[src/rtl/fifo_level.sv]
// Parametrised synchronous FIFO with fill count, almost-full/empty thresholds,
// sticky overflow/underflow flags and a synchronous flush.
// Define FIFO_FWFT_EN to build a first-word-fall-through variant.
module fifo_level #(
    parameter int ABITS    = 4,
    parameter int DBITS    = 8,
    parameter int AF_LEVEL = (1 << ABITS) - 1,
    parameter int AE_LEVEL = 1
) (
    input  logic             clk,
    input  logic             rst,
    input  logic             clr,
    input  logic             wr,
    input  logic             rd,
    input  logic [DBITS-1:0] din,
    output logic [DBITS-1:0] dout,
    output logic             empty,
    output logic             full,
    output logic             almost_empty,
    output logic             almost_full,
    output logic [ABITS:0]   count,
    output logic             overflow,
    output logic             underflow
);

    localparam int DEPTH = 1 << ABITS;
    localparam logic [ABITS:0] FULL_CNT = DEPTH[ABITS:0];
    localparam logic [ABITS:0] AF_CNT   = AF_LEVEL[ABITS:0];
    localparam logic [ABITS:0] AE_CNT   = AE_LEVEL[ABITS:0];

    logic [DBITS-1:0] mem [DEPTH];
    logic [ABITS-1:0] wr_ptr;
    logic [ABITS-1:0] rd_ptr;
    logic [ABITS:0]   cnt;
    logic             ovf_q;
    logic             udf_q;

    logic rd_acc;
    logic wr_acc;
    logic bypass;
    logic wr_drop;
    logic rd_drop;

    // Status is decoded from registered count only.
    always_comb begin
        empty        = (cnt == '0);
        full         = (cnt == FULL_CNT);
        almost_empty = (cnt <= AE_CNT);
        almost_full  = (cnt >= AF_CNT);
        count        = cnt;
        overflow     = ovf_q;
        underflow    = udf_q;
    end

    always_comb begin
        rd_acc = rd & ~empty;
`ifdef FIFO_FWFT_EN
        bypass = 1'b0;
`else
        bypass = wr & rd & empty;
`endif
        // A read on a full FIFO frees the slot the write lands in.
        wr_acc  = wr & (~full | rd_acc) & ~bypass;
        wr_drop = wr & full & ~rd;
        rd_drop = rd & empty & ~bypass;
    end

    always_ff @(posedge clk or negedge rst) begin
        if (!rst) begin
            wr_ptr <= '0;
            rd_ptr <= '0;
            cnt    <= '0;
            ovf_q  <= 1'b0;
            udf_q  <= 1'b0;
        end else if (clr) begin
            wr_ptr <= '0;
            rd_ptr <= '0;
            cnt    <= '0;
            ovf_q  <= 1'b0;
            udf_q  <= 1'b0;
        end else begin
            if (wr_acc)
                wr_ptr <= wr_ptr + 1'b1;
            if (rd_acc)
                rd_ptr <= rd_ptr + 1'b1;
            case ({wr_acc, rd_acc})
                2'b10:   cnt <= cnt + 1'b1;
                2'b01:   cnt <= cnt - 1'b1;
                default: cnt <= cnt;
            endcase
            if (wr_drop)
                ovf_q <= 1'b1;
            if (rd_drop)
                udf_q <= 1'b1;
        end
    end

    always_ff @(posedge clk) begin
        if (!clr && wr_acc)
            mem[wr_ptr] <= din;
    end

`ifdef FIFO_FWFT_EN
    always_comb begin
        dout = empty ? '0 : mem[rd_ptr];
    end
`else
    logic [DBITS-1:0] dout_q;

    always_ff @(posedge clk or negedge rst) begin
        if (!rst)
            dout_q <= '0;
        else if (clr)
            dout_q <= '0;
        else if (bypass)
            dout_q <= din;
        else if (rd_acc)
            dout_q <= mem[rd_ptr];
    end

    always_comb begin
        dout = dout_q;
    end
`endif

endmodule

[config.mk]
export PLATFORM = asap7
export DESIGN_NAME = fifo_level
export DESIGN_NICKNAME = d
export VERILOG_FILES = /design/src/rtl/fifo_level.sv
export SDC_FILE = /design/constraint.sdc
export NUM_CORES = 1
export LEC_CHECK = 0
export ABC_AREA = 0
export BUFFER_PORTS_ARGS = -buffer_cell BUFx2_ASAP7_75t_R
export CAP_MARGIN = 30
export CORE_MARGIN = 1
export CORE_UTILIZATION = 40
export CORNER = TC
export CTS_CLUSTER_SIZE = 40
export DETAILED_ROUTE_END_ITERATION = 10
export GPL_TIMING_DRIVEN = 1
export PLACE_DENSITY = 0.63
export SETUP_SLACK_MARGIN = 20.0
export SYNTH_ARGS = -nofsm -noshare
export SYNTH_HDL_FRONTEND = slang
export SYNTH_SLANG_ARGS = --single-unit
[constraint.sdc]
# times in ps, capacitances in fF
create_clock -name clk -period 260 [get_ports clk]
set_input_delay 13 -clock clk [delete_from_list [all_inputs] [get_ports clk]]
set_output_delay 13 -clock clk [all_outputs]
set_load 1 [all_outputs]
# Word-level counts from Yosys, hierarchy flattened
# Memory sizes are Yosys's and may differ from the RTL's.
# Cells that the tools add are included.
[classes]
n_mux = 15
n_eq_ne = 3
magnitude_cmp = 2
bitwise = 14
reduce_logical = 9
n_addsub = 4
[op_table]
columns = ["operator", "count"]
rows = [
  ["two-way mux 8 bit", 3],
  ["two-way mux 4 bit", 4],
  ["case mux 5 bit (2 select lines)", 1],
  ["AND 1 bit", 9],
  ["adder 4 x 1 -> 4 bit, second input constant", 2],
  ["nonzero test 2 bit", 4],
  ["two-way mux 1 bit", 6],
  ["nonzero test 3 bit", 2],
  ["adder 5 x 1 -> 5 bit, second input constant", 1],
  ["equality test 5 bit, second input constant", 1],
  ["greater-or-equal comparator 5 x 4 -> 1 bit, second input constant", 1],
  ["<= comparator 5 x 1 -> 1 bit, second input constant", 1],
  ["logical NOT 5 bit", 1],
  ["two-way mux 5 bit", 1],
  ["subtractor 5 x 1 -> 5 bit, second input constant", 1],
  ["inverter 1 bit", 4],
  ["equality test 2 x 1 -> 1 bit, second input constant", 1],
  ["equality test 2 bit, second input constant", 1],
  ["logical AND 1 bit", 1],
  ["logical NOT 1 bit", 1],
  ["bitwise OR 1 bit", 1],
]
[totals]
output_inout_bits = 19
wordCells = 54
regBits = 23
mem_count = 1
inputBits = 13
ramBits = 128
[mem_list]
columns = ["name", "depth", "width", "rd", "rd_ports_with_merged_regs", "wr", "line_no", "source"]
rows = [
  ["mem", 16, 8, 1, 0, 1, "31", "logic [DBITS-1:0] mem [DEPTH];"],
]

# Longest topological paths before layout
[depth]
depth_word = 9
ltp_mapped = 9
ltp_nobuf = 7

# Worst setup path after synthesis
# Ideal clock, no wire load.
[synth_timing]
path_kind = "reg-to-reg"
start = "reg cnt[2] (netlist: count[2])"
end = "mem mem[3][5]"
t_arrival_ps = 267.8
setup_slack_ps = -25.3
t_required_ps = 242.5
setup_ps = 17.5
n_path_buf = 1
synth_period_minus_slack_ps = 285.3
path_stages_with_launch = 7
cell_sequence = "DFFASRHQNx1 AND4x2 AOI211x1 AND5x2 BUFx6f NOR2x1 AO21x2"
[synth_via]
elab_chain_len = 9
elab_cells_between_ends = 13
cone_classes = "eq/ne: 1; mux: 2; bitwise: 8; reduce/logical: 2"
[synth_lines]
columns = ["item", "line_no", "source"]
rows = [
  ["start: declaration", "34", "logic [ABITS:0] cnt;"],
  ["start signal: assignment", "87", "2'b10: cnt <= cnt + 1'b1;"],
  ["start signal: assignment", "88", "2'b01: cnt <= cnt - 1'b1;"],
  ["start signal: assignment", "89", "default: cnt <= cnt;"],
  ["logical NOT 5 bit", "46", "empty = (cnt == '0);"],
  ["inverter 1 bit", "56", "rd_acc = rd & ~empty;"],
  ["AND 1 bit", "56", ""],
  ["bitwise OR 1 bit", "63", "wr_acc = wr & (~full | rd_acc) & ~bypass;"],
  ["AND 1 bit", "63", ""],
  ["AND 1 bit (*)", "63", ""],
  ["logical AND 1 bit (*)", "99", "if (!clr && wr_acc)"],
  ["two-way mux 1 bit (*)", "99", ""],
  ["two-way mux 1 bit (not written as such) (*)", "100", "mem[wr_ptr] <= din;"],
  ["end: declaration", "31", ""],
]
# Mark *: on every way between the ends. The rest lies on a longest branch, timed or not.

# Worst setup path after layout
[layout_timing]
start = "reg cnt[4] (netlist: count[4])"
end = "reg wr_ptr[3]"
[layout_via]
elab_chain_len = 7
elab_cells_between_ends = 11
cone_classes = "eq/ne: 1; bitwise: 8; reduce/logical: 2"
[layout_lines]
columns = ["item", "line_no", "source"]
rows = [
  ["logical NOT 5 bit", "46", ""],
  ["inverter 1 bit", "56", ""],
  ["AND 1 bit", "56", ""],
  ["bitwise OR 1 bit", "63", ""],
  ["AND 1 bit", "63", ""],
  ["AND 1 bit (*)", "63", ""],
  ["nonzero test 2 bit (no source line) (*)", "--", ""],
  ["end signal: assignment", "83", "wr_ptr <= wr_ptr + 1'b1;"],
  ["end: declaration", "32", "logic [ABITS-1:0] wr_ptr;"],
]
# Marked as above.
# A chain may end at the register's enable or synchronous reset.

==> reports/qor.yml <==
outcome:
  status: "complete, but fails checks"
  violations: "negative setup slack"
floorplan:
  die_h_um: 18.56
  core_area_um2: 272.2
  pin_count: 32
  fp-row-count: 61
  start_util_pct: 40.31
  die_w_um: 18.56
  dieArea_um2: 344.5
grt:
  grt_overflow: 0
  grt_pass1_vias: 7039
  grt_max_degree: 24
  grt_first_pass_wirelength_um: 3906
  groute.usage.overall_pct: 9.066
worst_setup_path:
  setup.worst_path.start_class: "flop"
  worst_setup_path_end_kind: "flop"
  r2r_slack_ps: -26
  worstPathArrival_ps: 362
  crit_required_ps: 336
  r2r_cells: 8
  r2r_start: "count[4]"
  critical_path_class: "reg -> reg"
  cp_max_fo: 4
  timing.rr.end: "wr_ptr[3]"
routing:
  avgViaCountPerCell: 7.242
  dr.first_iter.drc_count: 182
  drc_errors: 0
  num_vias: 7966
  drt_first_pass_iters: 4
  routedWlPerCell_um: 2.320
  ant_nets: 0
  wl_um: 2552
timing:
  worst_pin_slew_ps: 112.2
  grt_setup_unrepaired: "yes"
  fin_worst_skew_ps: 5.964
  relSlewSlack_pct: 64.94
  max_freq_mhz: 3502
  fin_ws_ps: -25.52
  drv_slew: 0
  layout_min_cycle_time_ps: 285.5
  setup_viol: 132
  hold_viol: 0
  period_share_pct: 109.8
synthesis:
  post-synth-top-count-cell: "AO21x1"
  yosys.area.top_type: "DFFHQNx1"
  synthFlopType: "DFFHQNx1"
  ys_types: 33
  synth_xor_area_share_pct: 1.342
  async_flop_share_pct: 15.23
  synth_common_cells: "AO21x1, DFFHQNx1, NOR2x1, NAND2x1, INVx1"
  synthSimpleGateAreaFrac_pct: 23.22
  ys_warn_count: 1
  yosysTopAreaCellShare_pct: 34.02
  netlist_instances: 832
  syn_avg_cell_area_um2: 0.1319
  synth_seq_area_share_pct: 41.97
  netlist_area_um2: 109.7
  synth_comb_area_leader: "compound AO/OA/AOI/OAI gates"
  synth_area_leaders: "DFFHQNx1, AO21x1, DFFASRHQNx1"
  synth-seq-cells: 151
  synthAdderAreaFrac_pct: 0
  synth-compound-area-share_pct: 24.50
cts:
  cts_root_buf: "BUFx4"
  clk_pin_slew_ps: 17
  clockBufferDepth: 2
  clock-sinks: 151
  numCtsBuffers: 17
  cts_tree: "done"
  insertion_delay_ps: 86
  ctsHtreeMaxLevel: 4
power:
  leakagePower_nw: 146.0
  p_per_area_mw_per_mm2: 15860
  peakVddDrop_v: 0.007257
  p_total_mw: 2.201
finish:
  syn2layout_area_growth_pct: 26.43
  num_antenna_cells: 0
  final_area_um2: 138.7
  nNetsFinal: 978
  drive_above_1_share_pct: 43.25
  n_fill_cell: 1318
place:
  place_area_um2: 117.6
  portBuffers: 31
  place_congestion: 0.5572
  dpl.hpwl_um: 1556
flow_run:
  cap_violations: 0
min_path:
  min_path_type: "in -> reg"
  hp-start: "din[2]"
  holdPathStages: 4
  worstHoldEndpoint: "mem[1][2]"
-- worst max-delay path, cell delays in order, from the launching register on --
cell	delay [ps]
DFFASRHQNx1	61
BUFx3	24
XNOR2x1	30
BUFx3	27
AOI211x1	21
BUFx3	30
AND3x1	28
XNOR2x2	35
AND2x2	19
-- final cells by class --
type	instances	area [um2]	area share [%]
Clock buffer	24	5.599	4.036
Clock inverter	8	1.910	1.377
Inverter	58	2.697	1.945
Multi-Input combinational cell	549	59.79	43.10
Sequential cell	151	46.04	33.19
Tap cell	122	3.558	2.565
Tie cell	23	1.006	0.7252
Timing Repair Buffer	165	18.11	13.05
-- cells by family after synthesis --
group | Yosys count
AND/OR/NAND/NOR | 278
flip-flops | 151
buffers and inverters | 135
AO/OA/AOI/OAI | 258
other | 1
XOR/XNOR | 9
-- where the power goes --
| part | total (mW) | internal, mW | switching [mW] |
|---|---|---|---|
| Combinational | 0.552 | 0.317 | 0.235 |
| Sequential | 0.857 | 0.792 | 0.0651 |
| Clock | 0.791 | 0.480 | 0.311 |
-- per-stage QoR --
step / hold slack, ps / instances / util [%] / setup TNS, ps / worst slack, ps
finish: 2.404 / 1100 / 50.97 / -1488 / -25.52
global route: 1.356 / 1100 / 50.97 / -2475 / -33.36
floorplan: -8.163 / 854 / - / -683.7 / -17.56
detailed placement: 33.79 / 1001 / 43.23 / -609.6 / -20.38
CTS: 1.062 / 1092 / 49.62 / -888.9 / -23.77
global placement: 34.76 / 1001 / 43.23 / -507.7 / -18.13
-- placed cells by master (no fill, tap or decap), types with 3 or more instances in the layout --
master,synthesis,routed
AO21x1,148,147
DFFHQNx1,128,128
BUFx3,9,60
INVx1,57,53
BUFx6f,16,50
AND2x2,53,49
BUFx2,48,47
NAND2x1,73,41
NOR2x2,0,41
NOR2x1,81,40
NAND2x2,1,34
OA211x2,33,33
OA21x2,26,26
AND3x1,28,24
DFFASRHQNx1,23,23
TIEHIx1,1,23
OR3x1,22,22
OAI21x1,18,18
BUFx10,0,18
AOI221x1,16,16
AO32x1,8,8
BUFx12f,1,8
AND4x2,1,7
XNOR2x2,7,7
AO21x2,6,7
AND4x1,12,6
AND2x4,1,5
AND3x4,0,4
AND5x2,2,4
BUFx24,0,4
AOI211x1,3,3
CKINVDCx5p33,0,3
-- registers in the layout, summed over array words and instances, names as in the netlist --
signal	flops
wr_ptr	4
count	5
dout	8
rd_ptr	4
underflow	1
mem	128
overflow	1
-- how the worst max path moves through the flow --
| stage | slack, ps | endpoint | startpoint |
|---|---|---|---|
| after detailed placement | -20 | rd_ptr[3] | count[2] |
| after global routing | -33 | empty | count[2] |
| after global placement | -18 | rd_ptr[3] | count[4] |
| after CTS | -24 | empty | count[2] |
| after floorplan | -18 | mem[2][5] | count[2] |
| final | -26 | wr_ptr[3] | count[4] |
-- what timing repair did --
action                                 CTS  global route
setup buffers                           23             7
pin swaps                               35            22
gates resized for setup                111            54
gates cloned                            16             0
setup endpoints to repair              151           158
endpoints found under the hold margin  142             2
hold buffers                            21             1
-- per-layer routing --
metal	track usage, %	wire length (um)
M7	0	0
M6	0	0
M5	2.117	53
M4	1.659	194
M3	17.65	1255
M2	22.92	1048
(Power assumes the default switching activity.)
